`src/rtl/output_port_allocator_if.sv`:
```
// Request/grant bundle between the input ports and one output port's allocator.
interface output_port_allocator_if #(
  parameter int N_PORTS = 5
);
  logic [N_PORTS-1:0] req;
  logic [N_PORTS-1:0] tail_sent;
  logic               out_ready;
  logic [N_PORTS-1:0] grant;
  logic               busy;
  logic [2:0]         rr_ptr;
  logic               err_drop;
  logic               err_timeout;

  modport master (
    output req, tail_sent, out_ready,
    input  grant, busy, rr_ptr, err_drop, err_timeout
  );

  modport slave (
    input  req, tail_sent, out_ready,
    output grant, busy, rr_ptr, err_drop, err_timeout
  );
endinterface

```
`src/rtl/output_port_allocator.sv`:
```
// Round-robin wormhole allocator for one mesh-router output port: locks the winner
// from head to tail, re-arbitrates on the tail edge, and watchdogs stuck packets.
module output_port_allocator #(
  parameter int N_PORTS  = 5,
  parameter int HOLD_W   = 8,
  parameter int MAX_HOLD = 200
) (
  input  logic clk,
  input  logic rst,
  output_port_allocator_if.slave bus
);
  localparam logic [0:0] IDLE = 1'b0;
  localparam logic [0:0] HOLD = 1'b1;

  logic [0:0]         state;
  logic [N_PORTS-1:0] grant_q;
  logic [2:0]         rr_q;
  logic [HOLD_W-1:0]  hold_cnt;
  logic               err_drop_q, err_timeout_q;

  logic [N_PORTS-1:0] arb_req;
  logic               arb_ok;
  logic [2:0]         arb_idx;
  logic [2:0]         arb_next_ptr;
  logic [N_PORTS-1:0] arb_onehot;
  logic               tail_g, req_g, wd_hit;

  // First set bit scanning upward from ptr with wrap; reverse loop so the
  // lowest offset is assigned last and wins.
  function automatic logic [3:0] rr_pick(input logic [N_PORTS-1:0] r, input logic [2:0] p);
    logic [3:0] res;
    int         i;
    res = '0;
    for (int k = N_PORTS - 1; k >= 0; k--) begin
      i = (int'(p) + k) % N_PORTS;
      if (r[i]) res = {1'b1, 3'(i)};
    end
    return res;
  endfunction

  // Masking the held port makes the just-released requester ineligible on the
  // re-arbitration edge; in IDLE grant_q is zero so the mask is a no-op.
  always_comb begin
    arb_req      = bus.req & ~grant_q;
    {arb_ok, arb_idx} = rr_pick(arb_req, rr_q);
    arb_next_ptr = (int'(arb_idx) == N_PORTS - 1) ? 3'd0 : arb_idx + 3'd1;
    arb_onehot   = N_PORTS'(1) << arb_idx;
    tail_g       = |(bus.tail_sent & grant_q);
    req_g        = |(bus.req & grant_q);
    wd_hit       = (MAX_HOLD != 0) && (hold_cnt == HOLD_W'(MAX_HOLD - 1));
  end

  always_ff @(posedge clk) begin
    if (rst) begin
      state         <= IDLE;
      grant_q       <= '0;
      rr_q          <= '0;
      hold_cnt      <= '0;
      err_drop_q    <= 1'b0;
      err_timeout_q <= 1'b0;
    end else begin
      err_drop_q    <= 1'b0;
      err_timeout_q <= 1'b0;
      case (state)
        IDLE: begin
          if (bus.out_ready && arb_ok) begin
            grant_q  <= arb_onehot;
            rr_q     <= arb_next_ptr;
            hold_cnt <= '0;
            state    <= HOLD;
          end
        end
        default: begin
          if (tail_g) begin
            hold_cnt <= '0;
            if (bus.out_ready && arb_ok) begin
              grant_q <= arb_onehot;
              rr_q    <= arb_next_ptr;
            end else begin
              grant_q <= '0;
              state   <= IDLE;
            end
          end else if (!req_g) begin
            err_drop_q <= 1'b1;
            grant_q    <= '0;
            hold_cnt   <= '0;
            state      <= IDLE;
          end else if (wd_hit) begin
            err_timeout_q <= 1'b1;
            grant_q       <= '0;
            hold_cnt      <= '0;
            state         <= IDLE;
          end else if (hold_cnt != '1) begin
            hold_cnt <= hold_cnt + 1'b1;
          end
        end
      endcase
    end
  end

  assign bus.grant       = grant_q;
  assign bus.busy        = (state == HOLD);
  assign bus.rr_ptr      = rr_q;
  assign bus.err_drop    = err_drop_q;
  assign bus.err_timeout = err_timeout_q;
endmodule

```
`src/flat_wrapper.sv`:
```
// flat-port wrapper written by rule: the top's interface ports become plain ports
module output_port_allocator_flat 
#(
  parameter int N_PORTS  = 5,
  parameter int HOLD_W   = 8,
  parameter int MAX_HOLD = 200
)
  (clk, rst, bus_req, bus_tail_sent, bus_out_ready, bus_grant, bus_busy, bus_rr_ptr, bus_err_drop, bus_err_timeout);
  output_port_allocator_if #(.N_PORTS(N_PORTS)) bus_i ();
  input  logic clk;
  input  logic rst;
  input wire logic [$bits(bus_i.req)-1:0] bus_req;
  input wire logic [$bits(bus_i.tail_sent)-1:0] bus_tail_sent;
  input wire logic [$bits(bus_i.out_ready)-1:0] bus_out_ready;
  output wire logic [$bits(bus_i.grant)-1:0] bus_grant;
  output wire logic [$bits(bus_i.busy)-1:0] bus_busy;
  output wire logic [$bits(bus_i.rr_ptr)-1:0] bus_rr_ptr;
  output wire logic [$bits(bus_i.err_drop)-1:0] bus_err_drop;
  output wire logic [$bits(bus_i.err_timeout)-1:0] bus_err_timeout;
  assign bus_i.req = bus_req;
  assign bus_i.tail_sent = bus_tail_sent;
  assign bus_i.out_ready = bus_out_ready;
  assign bus_grant = bus_i.grant;
  assign bus_busy = bus_i.busy;
  assign bus_rr_ptr = bus_i.rr_ptr;
  assign bus_err_drop = bus_i.err_drop;
  assign bus_err_timeout = bus_i.err_timeout;
  output_port_allocator #(.N_PORTS(N_PORTS), .HOLD_W(HOLD_W), .MAX_HOLD(MAX_HOLD)) u_core (.clk(clk), .rst(rst), .bus(bus_i));
endmodule
```
`config.mk`:
```
export PLATFORM = asap7
export DESIGN_NAME = output_port_allocator_flat
export DESIGN_NICKNAME = d
export VERILOG_FILES = /design/src/rtl/output_port_allocator_if.sv /design/src/rtl/output_port_allocator.sv /design/src/flat_wrapper.sv
export SDC_FILE = /design/constraint.sdc
export NUM_CORES = 1
export LEC_CHECK = 0
export BUFFER_PORTS_ARGS = -buffer_cell BUFx2_ASAP7_75t_R
export CAP_MARGIN = 20
export CORE_UTILIZATION = 40
export CORNER = TC
export CTS_CLUSTER_DIAMETER = 15
export DETAILED_ROUTE_END_ITERATION = 8
export GPL_ROUTABILITY_DRIVEN = 0
export MAX_ROUTING_LAYER = M5
export PLACE_DENSITY = 0.66
export SYNTH_ARGS = -nofsm -noshare
export SYNTH_HDL_FRONTEND = slang
export SYNTH_SLANG_ARGS = --single-unit
```
`constraint.sdc`:
```
# times in ps, capacitances in fF
create_clock -name clk -period 570 [get_ports clk]
set_input_delay 85.5 -clock clk [delete_from_list [all_inputs] [get_ports clk]]
set_output_delay 85.5 -clock clk [all_outputs]
set_load 5 [all_outputs]
```
==> flow_summary_export.csv, run 1 <==
group,metric,value,unit
finish,antenna_cells,0,
global_route,grt.total_usage,9.010,%
critical_path,path_class,"flop to flop",
global_route,grt_pass1_wl,975,um
placed_design,port_buffers,23,
timing,tightest_slew,145.2,ps
routing,drt_iter0_markers,85,
synth,ys.flop_type,"DFFHQNx1",
timing,fin_skew,4.264,ps
cts,clk_path_buf_depth,2,
routing,vias_per_cell,7.542,
cts,path_clk_slew,36,ps
timing,slew_headroom,54.63,%
flow_run,cap_viol_max_count,0,
status,status,"complete, no violations",
finish,mostFrequentLayoutCells,"BUFx2 (26), DFFHQNx1 (19), AND2x2 (18)",
synth,synth_top_area_cell,"DFFHQNx1",
cts,cts_root_buf,"BUFx2",
global_route,grt_max_degree,24,
timing,setup_viol,0,
routing,wl_m3,302,um
timing,timing_hold_violations_final,0,
finish,final_common_cell,"BUFx2",
synth,syn_area,27.62,um^2
routing,first_pass_iters,4,
synth,syn-num-nets,240,
cts,cts_tree,"done",
finish,nets,255,
cts,clk_latency,48,ps
routing,wl_per_cell,2.047,um
cts,ctsHoldBuffers,0,
critical_path,worstSetupEndpointType,"flop",
die,core_area,66.92,um^2
timing,drv_slew,0,
placed_design,dp_hpwl,482.4,um
power_and_ir_drop,p_clk_share,6.3,%
min_path,hold_path.class,"input pin to flop",
routing,dr_wl_m4,57,um
synth,synth_area_leaders,"DFFHQNx1 (20%), AND2x2 (5.7%), OAI21x1 (5.5%)",
synth,netlist.area_leader.share,20.06,%
synth,syn_area_per_cell,0.1217,um^2
global_route,overflow,0,
cts,clock_sinks,19,
timing,fin_crit,443.4,ps
power_and_ir_drop,power_switching,0.2004,mW
synth,ys_seq_elements,19,
critical_path,cp.arrival,481,ps
finish,final_util,44.75,%
cts,cts_resized,0,
routing,antenna_left,0,
finish,drive_above_1_share,38.59,%
finish,area_growth,8.446,%
die,die_h,10.31,um
global_route,grt_pass1_vias,1924,
timing,finalSetupTns,0,ps
routing,drc,0,
timing,rsz0062_at_grt,"no",
die,initial_core_util,41.26,%
cts,h-tree-depth,1,
timing,max_freq,2255,MHz
synth,yosysSeqAreaShare,20.06,%
critical_path,startpoint_type,"flop",
cts,numCtsBuffers,3,
power_and_ir_drop,p_leak,24.45,nW
routing,route.layer.m2.wl,246,um
die,io_pins,24,
timing,fin_crit_sh,77.79,%
die,dieArea,106.3,um^2
die,die_width,10.31,um
routing,vias,2270,
power_and_ir_drop,p_per_area,13680,nW/um^2
power_and_ir_drop,seqPwrFrac,18.1,%
synth,postSynth.asyncResetShare,0,%
power_and_ir_drop,internal_power,0.2091,mW
synth,synth.distinct_cells,42,
die,fp-row-count,30,
cts,post-cts-setup-buffer-count,0,
routing,wl,616,um
power_and_ir_drop,pwr-share-comb,75.6,%
synth,synth_cells,227,
power_and_ir_drop,swShare,48.94,%
synth,yosysWarnings,1,
critical_path,critPathMaxFanout,18,
critical_path,required,608,ps
power_and_ir_drop,peakVddDrop,3166,uV
==> cell usage after synthesis, types with 2 or more instances <==
master    instances
BUFx4f            2
AND3x1            8
INVx2             3
AOI211x1          5
OA31x2            2
BUFx3             2
AO21x2            3
AO221x1           2
BUFx12f           2
AND2x2           18
AOI221x1          3
OAI21x1          13
NOR2x1            9
OA211x2          10
AND2x4            2
OR3x1            13
AO21x1           16
AND4x1            6
DFFHQNx1         19
OA21x2           12
XNOR2x2           2
AOI21x1          11
BUFx2             7
AO211x2           2
AO22x1            3
AND3x2            2
INVx1            15
AO32x1           12
NAND2x1           9
OR2x2             2
==> critical path, stage by stage, from the launching register on <==
cell	delay, ps
DFFHQNx1	112
INVx2	66
AND4x1	45
AOI211x1	16
AO32x1	42
OA211x2	44
AO21x2	48
OR3x1	41
AOI21x1	14
==> flip-flops by register name, indices dropped and copies added, names as in the netlist <==
name / count
u_core.hold_cnt: 8
u_core.bus.grant: 5
u_core.bus.rr_ptr: 3
u_core.bus.busy: 1
u_core.bus.err_drop: 1
u_core.bus.err_timeout: 1
==> cells by family (layout without fill, tap and decap cells) <==
logic type               after synthesis  in the layout  share of synthesized area [%]
AO/OA/AOI/OAI                         98             98                          43.72
XOR/XNOR                               4              4                          2.376
adder cells (fa/ha/maj)                1              1                         0.4752
buffers and inverters                 34             48                          9.662
flip-flops                            19             19                          20.06
AND/OR/NAND/NOR                       71             71                          23.71
==> layer usage <==
metal / track usage (%) / vias to the layer above / part of all wire (%)
M1: - / 874 / -
M2: 16.49 / 1232 / 40
M3: 14.10 / 148 / 49
M4: 1.684 / 16 / 9.3
M5: 1.051 / 0 / 1.6
M6: - / 0 / 0
M7: - / - / 0
==> stage by stage <==
stage               cell area [um^2]  hold slack (ps)  worst slack [ps]  total power, mW  instances
finish                         29.95            46.81             126.6           0.4095        301
CTS                            29.95            46.23             133.1           0.4076        301
detailed placement             29.52            54.61             133.0           0.3826        297
global route                   29.95            45.70             111.3           0.4233        301
global placement               29.52            54.03             137.4           0.3836        297
floorplan                      27.61            52.37             213.9           0.3620        227
==> path summary, 6_finish.rpt <==
path / start / to / slack, ps / cells after the start
max: u_core.bus.rr_ptr[2]$_SDFFE_PP0P_ / u_core.hold_cnt[7]$_SDFFE_PP0P_ / 127 / 8
min: rst / u_core.bus.busy$_SDFF_PP0_ / 47 / 2
max reg2reg: u_core.bus.rr_ptr[2]$_SDFFE_PP0P_ / u_core.hold_cnt[7]$_SDFFE_PP0P_ / 127 / 8
min reg2reg: u_core.hold_cnt[7]$_SDFFE_PP0P_ / u_core.hold_cnt[7]$_SDFFE_PP0P_ / 53 / 1
==> final cells by class <==
class | instances | area [um^2]
timing repair buffer | 25 | 1.852
tap | 60 | 1.750
fill | 354 | 36.97
sequential | 19 | 5.540
multi-input combinational | 174 | 19.41
clock buffer | 4 | 0.4228
inverter | 19 | 0.9769
==> power groups by stage <==
stage | Sequential (mW) | Combinational (mW) | Clock (mW)
final | 0.0741 | 0.310 | 0.0259
after CTS | 0.0738 | 0.307 | 0.0264
after detailed placement | 0.0760 | 0.307 | 0
after floorplan | 0.0630 | 0.299 | 0
after global placement | 0.0757 | 0.308 | 0
after global routing | 0.0750 | 0.321 | 0.0272
No activity file was read; power rests on OpenSTA's default activity.
==> run 2: changes to the inputs <==
- ABC_AREA: not set -> 1
- PLACE_DENSITY: 0.66 -> 0.65
- clock period: 570 -> 437 ps (I/O delays scaled with it)
==> flow_summary_export.csv, run 2 <==
group,metric,value,unit
global_route,grt.total_usage,8.003,%
critical_path,r2r_end,"u_core.hold_cnt[2]$_SDFFE_PP0P_",
routing,highest_layer,"M5",
finish,final_cell_count_no_fill,384,
synth,syn_area_per_cell,0.1101,um^2
timing,tightest_slew,135.9,ps
power_and_ir_drop,p_clk_share,5.0,%
die,die_h,11.04,um
timing,fin_crit,410.7,ps
placed_design,port_buffers,23,
power_and_ir_drop,seqPwrFrac,12.6,%
timing,slew_headroom,57.53,%
die,initial_core_util,40.95,%
die,fp-row-count,33,
synth,synth_area_leaders,"DFFHQNx1 (17%), AOI21x1 (15%), OAI21x1 (15%)",
synth,syn_area,32.70,um^2
timing,hold_ws,57.74,ps
cts,cts_tree,"done",
critical_path,reg2reg_slack,26,ps
status,status,"complete, no violations",
routing,dr_wl_m4,18,um
finish,nets,332,
cts,post-cts-setup-buffer-count,0,
min_path,hold_depth,2,
timing,timing_hold_violations_final,0,
synth,netlist.area_leader.share,16.94,%
global_route,grt_pass1_vias,2279,
routing,first_pass_iters,4,
routing,route.layer.m2.wl,234,um
finish,largest_reg_flops,8,
synth,ys_seq_elements,19,
critical_path,startpoint_type,"flop",
die,die_width,11.04,um
timing,finalSetupTns,0,ps
synth,yosys.area_share.simple,34.11,%
cts,cts_resized,0,
cts,h-tree-depth,1,
routing,drc,0,
cts,clk_latency,46,ps
finish,final_common_cell,"INVx1",
timing,setup_viol,0,
critical_path,worstSetupEndpointType,"flop",
routing,drt_iter0_markers,30,
placed_design,placed_area,35.25,um^2
routing,wl_per_cell,1.542,um
power_and_ir_drop,p_per_area,18250,nW/um^2
cts,ctsHoldBuffers,0,
synth,yosys.cell_count.top_type,"INVx1",
finish,final_util,44.67,%
flow_run,cap_viol_max_count,0,
cts,cts_root_buf,"BUFx2",
die,io_pins,24,
power_and_ir_drop,internal_power,0.2630,mW
global_route,overflow,0,
finish,design_area,35.68,um^2
cts,numCtsBuffers,3,
cts,path_clk_slew,35,ps
timing,layout_setup_ws,26.28,ps
synth,yosys.area_share.adder,0,%
synth,synth_comb_area_leader,"simple AND/OR/NAND/NOR gates",
synth,synth_top_area_cell,"DFFHQNx1",
routing,wl,592,um
critical_path,r2r_start,"u_core.bus.rr_ptr[2]$_SDFFE_PP0P_",
power_and_ir_drop,power_switching,0.3882,mW
routing,wl_m3,319,um
timing,fin_skew,4.933,ps
critical_path,critPathMaxFanout,13,
synth,synth-xor-area-share,4.012,%
synth,yosys-top-cells-count,"INVx1 (48), AOI21x1 (42), OAI21x1 (42)",
synth,ys.flop_type,"DFFHQNx1",
routing,vias,2316,
global_route,grt_max_degree,18,
synth,yosysSeqAreaShare,16.94,%
placed_design,dp.cells,380,
placed_design,dpl_worst_slack,32.73,ps
power_and_ir_drop,swShare,59.61,%
synth,synth.distinct_cells,30,
finish,mostFrequentLayoutCells,"INVx1 (48), OAI21x1 (42), AOI21x1 (42)",
critical_path,worstRegToRegCells,10,
timing,drv_slew,0,
synth,syn-num-nets,310,
finish,drive_above_1_share,22.01,%
routing,antenna_left,0,
critical_path,required,470,ps
finish,antenna_cells,0,
min_path,min_to,"u_core.hold_cnt[7]$_SDFFE_PP0P_",
finish,area_growth,9.095,%
timing,rsz0062_at_grt,"no",
critical_path,cp.arrival,444,ps
cts,clk_path_buf_depth,2,
placed_design,dp_hpwl,506.7,um
die,core_area,79.87,um^2
critical_path,path_class,"flop to flop",
timing,max_freq,2435,MHz
min_path,hold_start,"rst",
routing,vias_per_cell,6.031,
synth,yosysWarnings,1,
finish,largest-register,"u_core.hold_cnt",
timing,fin_crit_sh,93.99,%
power_and_ir_drop,peakVddDrop,4049,uV
cts,clock_sinks,19,
power_and_ir_drop,p_leak,28.66,nW
power_and_ir_drop,p_total,0.6512,mW
die,dieArea,121.9,um^2
synth,postSynth.asyncResetShare,0,%
synth,synth_compound_area_share,33.04,%
finish,n_fill_cell,444,
min_path,hold_path.class,"input pin to flop",
power_and_ir_drop,pwr-share-comb,82.4,%
synth,synth_cells,297,
global_route,grt_pass1_wl,1009,um
[run 2: cell count changes in the layout (fill, tap and decap cells not counted), moves of 4 or more]
cell,previous run,this run
INVx1,15,48
AOI21x1,11,42
AOI211x1,5,0
AO21x1,16,4
NAND3x1,1,8
NAND2x1,9,37
OR3x1,13,2
XOR2x2,1,5
OA211x2,10,0
OA21x2,12,5
OAI21x1,13,42
AO32x1,12,0
NOR2x1,9,32
AND4x1,6,0
[run 2: per-layer routing]
metal	vias to the layer above	GRT usage [%]
M1	989	-
M2	1236	13.15
M3	65	13.80
M4	26	0.6242
M5	0	1.911
M6	0	-
M7	-	-
[run 2: cell type report]
type | count | area (um^2) | share of cell area [%]
clock buffer | 4 | 0.4228 | 1.185
inverter | 53 | 2.493 | 6.988
multi-input combinational | 215 | 23.27 | 65.22
sequential | 19 | 5.540 | 15.53
tap | 66 | 1.925 | 5.394
timing repair buffer | 27 | 2.027 | 5.680
[run 2: critical path, cell delays in order, from the launching register on]
cell and delay (ps):
DFFHQNx1 86, XOR2x1 73, NAND2x1 38, AOI21x1 22, OAI21x1 15, AOI21x1 34, NAND3x1 19, OAI21x1 31
AND2x4 41, OAI21x1 16, AOI21x1 15
[run 2: worst max path at each step]
stage                                       from                                end  slack (ps)  cells past startpoint
6_report       u_core.bus.rr_ptr[2]$_SDFFE_PP0P_    u_core.hold_cnt[2]$_SDFFE_PP0P_          26                     10
5_1_grt        u_core.bus.rr_ptr[2]$_SDFFE_PP0P_    u_core.hold_cnt[2]$_SDFFE_PP0P_          15                     10
4_1_cts        u_core.bus.rr_ptr[2]$_SDFFE_PP0P_    u_core.hold_cnt[5]$_SDFFE_PP0P_          29                     10
3_5_place_dp   u_core.bus.rr_ptr[2]$_SDFFE_PP0P_   u_core.bus.grant[4]$_SDFFE_PP0P_          33                     10
3_3_place_gp   u_core.bus.rr_ptr[2]$_SDFFE_PP0P_  u_core.bus.rr_ptr[0]$_SDFFE_PP0P_          39                     11
2_1_floorplan  u_core.bus.rr_ptr[0]$_SDFFE_PP0P_  u_core.bus.rr_ptr[1]$_SDFFE_PP0P_          80                     13
[run 2: cells by family (layout without fill, tap and decap cells)]
kind of cell	after synthesis	in the layout
AOI/OAI and AO/OA	94	94
xor gates and xnor gates	8	8
DFF	19	19
buffers and inverters	63	84
and+or+nand+nor	113	113
[run 2: power by group through the flow]
stage	Clock, mW	Combinational, mW	Sequential, mW
final	0.0325	0.536	0.0822
after global routing	0.0350	0.563	0.0830
after global placement	0	0.537	0.0849
after detailed placement	0	0.538	0.0849
after CTS	0.0333	0.539	0.0823
after floorplan	0	0.501	0.0818
==> run 3: changes to the inputs <==
- CORE_ASPECT_RATIO: not set -> 2
==> flow_summary_export.csv, run 3 (same netlist as run 2, synthesis figures left out) <==
group,metric,value,unit
finish,mostFrequentLayoutCells,"INVx1 (48), OAI21x1 (42), AOI21x1 (42)",
finish,seqCellArea,5.540,um^2
routing,drt_iter0_markers,10,
critical_path,reg2reg_slack,47,ps
critical_path,worstSetupEndpointType,"flop",
die,io_pins,24,
timing,tightest_slew,133.9,ps
finish,area_growth,11.73,%
global_route,overflow,0,
timing,slew_headroom,58.17,%
timing,fin_skew,2.422,ps
routing,wl,589,um
finish,largest_reg_flops,8,
global_route,grt_max_degree,18,
routing,vias,2327,
routing,first_pass_iters,2,
timing,hold_ws,55.61,ps
cts,numCtsBuffers,3,
critical_path,required,475,ps
timing,drv_slew,0,
finish,final_common_cell,"INVx1",
routing,antenna_left,0,
placed_design,dpl_worst_slack,45.69,ps
global_route,grt_pass1_vias,2342,
finish,design_area,36.54,um^2
flow_run,cap_viol_max_count,0,
timing,finalSetupTns,0,ps
min_path,hold_path.class,"input pin to flop",
cts,path_clk_slew,22,ps
cts,clock_sinks,19,
die,initial_core_util,40.79,%
power_and_ir_drop,p_per_area,17810,nW/um^2
placed_design,port_buffers,23,
cts,cts_resized,0,
finish,antenna_cells,0,
critical_path,r2r_start,"u_core.bus.rr_ptr[2]$_SDFFE_PP0P_",
die,die_h,14.79,um
timing,layout_setup_ws,47.40,ps
global_route,grt.total_usage,8.315,%
cts,ctsHoldBuffers,0,
cts,clk_path_buf_depth,2,
critical_path,worstRegToRegCells,10,
global_route,grt_pass1_wl,1028,um
min_path,hold_start,"rst",
die,dieArea,124.1,um^2
power_and_ir_drop,p_total,0.6507,mW
timing,fin_crit_sh,89.15,%
cts,cts_root_buf,"BUFx4",
die,fp-row-count,47,
critical_path,startpoint_type,"flop",
min_path,hold_depth,2,
die,die_width,8.393,um
finish,n_fill_cell,432,
finish,nets,333,
cts,clk_latency,51,ps
routing,wl_per_cell,1.426,um
timing,setup_viol,0,
critical_path,cp.arrival,427,ps
critical_path,critPathMaxFanout,13,
timing,timing_hold_violations_final,0,
timing,max_freq,2567,MHz
timing,rsz0062_at_grt,"no",
placed_design,dp_hpwl,511.9,um
cts,h-tree-depth,1,
finish,multiInputGateArea,23.27,um^2
routing,vias_per_cell,5.634,
finish,largest-register,"u_core.hold_cnt",
critical_path,path_class,"flop to flop",
finish,drive_above_1_share,22.26,%
power_and_ir_drop,peakVddDrop,2955,uV
critical_path,r2r_end,"u_core.hold_cnt[5]$_SDFFE_PP0P_",
die,core_area,80.18,um^2
cts,post-cts-setup-buffer-count,0,
timing,fin_crit,389.6,ps
routing,drc,0,
cts,cts_tree,"done",
status,status,"complete, no violations",
power_and_ir_drop,p_leak,28.74,nW
placed_design,placed_area,36.16,um^2
min_path,min_to,"u_core.bus.grant[4]$_SDFFE_PP0P_",
## run 3: changes by cell type in the layout (fill, tap and decap cells not counted)
cell	delta
BUFx2	-2
BUFx10	-1
BUFx3	+1
BUFx4	+3
## run 3: metrics by stage
stage	cells	util, %
4_1_cts	413	45.57
6_report	413	45.57
3_5_place_dp	409	45.10
3_3_place_gp	409	45.10
2_1_floorplan	297	-
5_1_grt	413	45.57
## run 3: worst max-delay path by stage
stage | start | endpoint | slack [ps] | cells past startpoint
2_1_floorplan | u_core.bus.rr_ptr[0]$_SDFFE_PP0P_ | u_core.bus.rr_ptr[1]$_SDFFE_PP0P_ | 80 | 13
3_3_place_gp | u_core.bus.rr_ptr[2]$_SDFFE_PP0P_ | u_core.bus.rr_ptr[1]$_SDFFE_PP0P_ | 46 | 12
3_5_place_dp | u_core.bus.rr_ptr[2]$_SDFFE_PP0P_ | u_core.bus.rr_ptr[1]$_SDFFE_PP0P_ | 46 | 12
4_1_cts | u_core.bus.rr_ptr[2]$_SDFFE_PP0P_ | u_core.hold_cnt[6]$_SDFFE_PP0P_ | 47 | 10
5_1_grt | u_core.bus.rr_ptr[2]$_SDFFE_PP0P_ | u_core.hold_cnt[3]$_SDFFE_PP0P_ | 29 | 10
6_report | u_core.bus.rr_ptr[2]$_SDFFE_PP0P_ | u_core.hold_cnt[5]$_SDFFE_PP0P_ | 47 | 10
## run 3: power by group
group	leakage [nW]	internal [mW]	switching, mW	total, mW
clock network	0.426	0.0147	0.0161	0.0308
logic	24.1	0.176	0.362	0.537
registers	4.19	0.0725	0.0100	0.0825
## run 3: cell type report
cell class | instances | area share [%]
clock buffers | 4 | 1.038
well taps | 94 | 7.502
multi-input cells | 215 | 63.69
flip-flops and latches | 19 | 15.16
repair buffers | 28 | 5.786
inverters | 53 | 6.824
## run 3: metal layers
metal	global-route usage, %	wire length (um)	vias up
M1	-	-	990
M2	14.69	232	1247
M3	13.62	307	82
M4	1.475	42	8
M5	0.8910	5	0
M6	-	0	0
M7	-	0	-
## run 3: worst max-delay path, cell delays in order (launching register included)
cell      delay [ps]
DFFHQNx1          83
XOR2x1            63
NAND2x1           35
AOI21x1           21
OAI21x1           15
AOI21x1           33
NAND3x1           18
OAI21x1           31
AND2x4            42
OAI21x1           15
AOI21x1           14
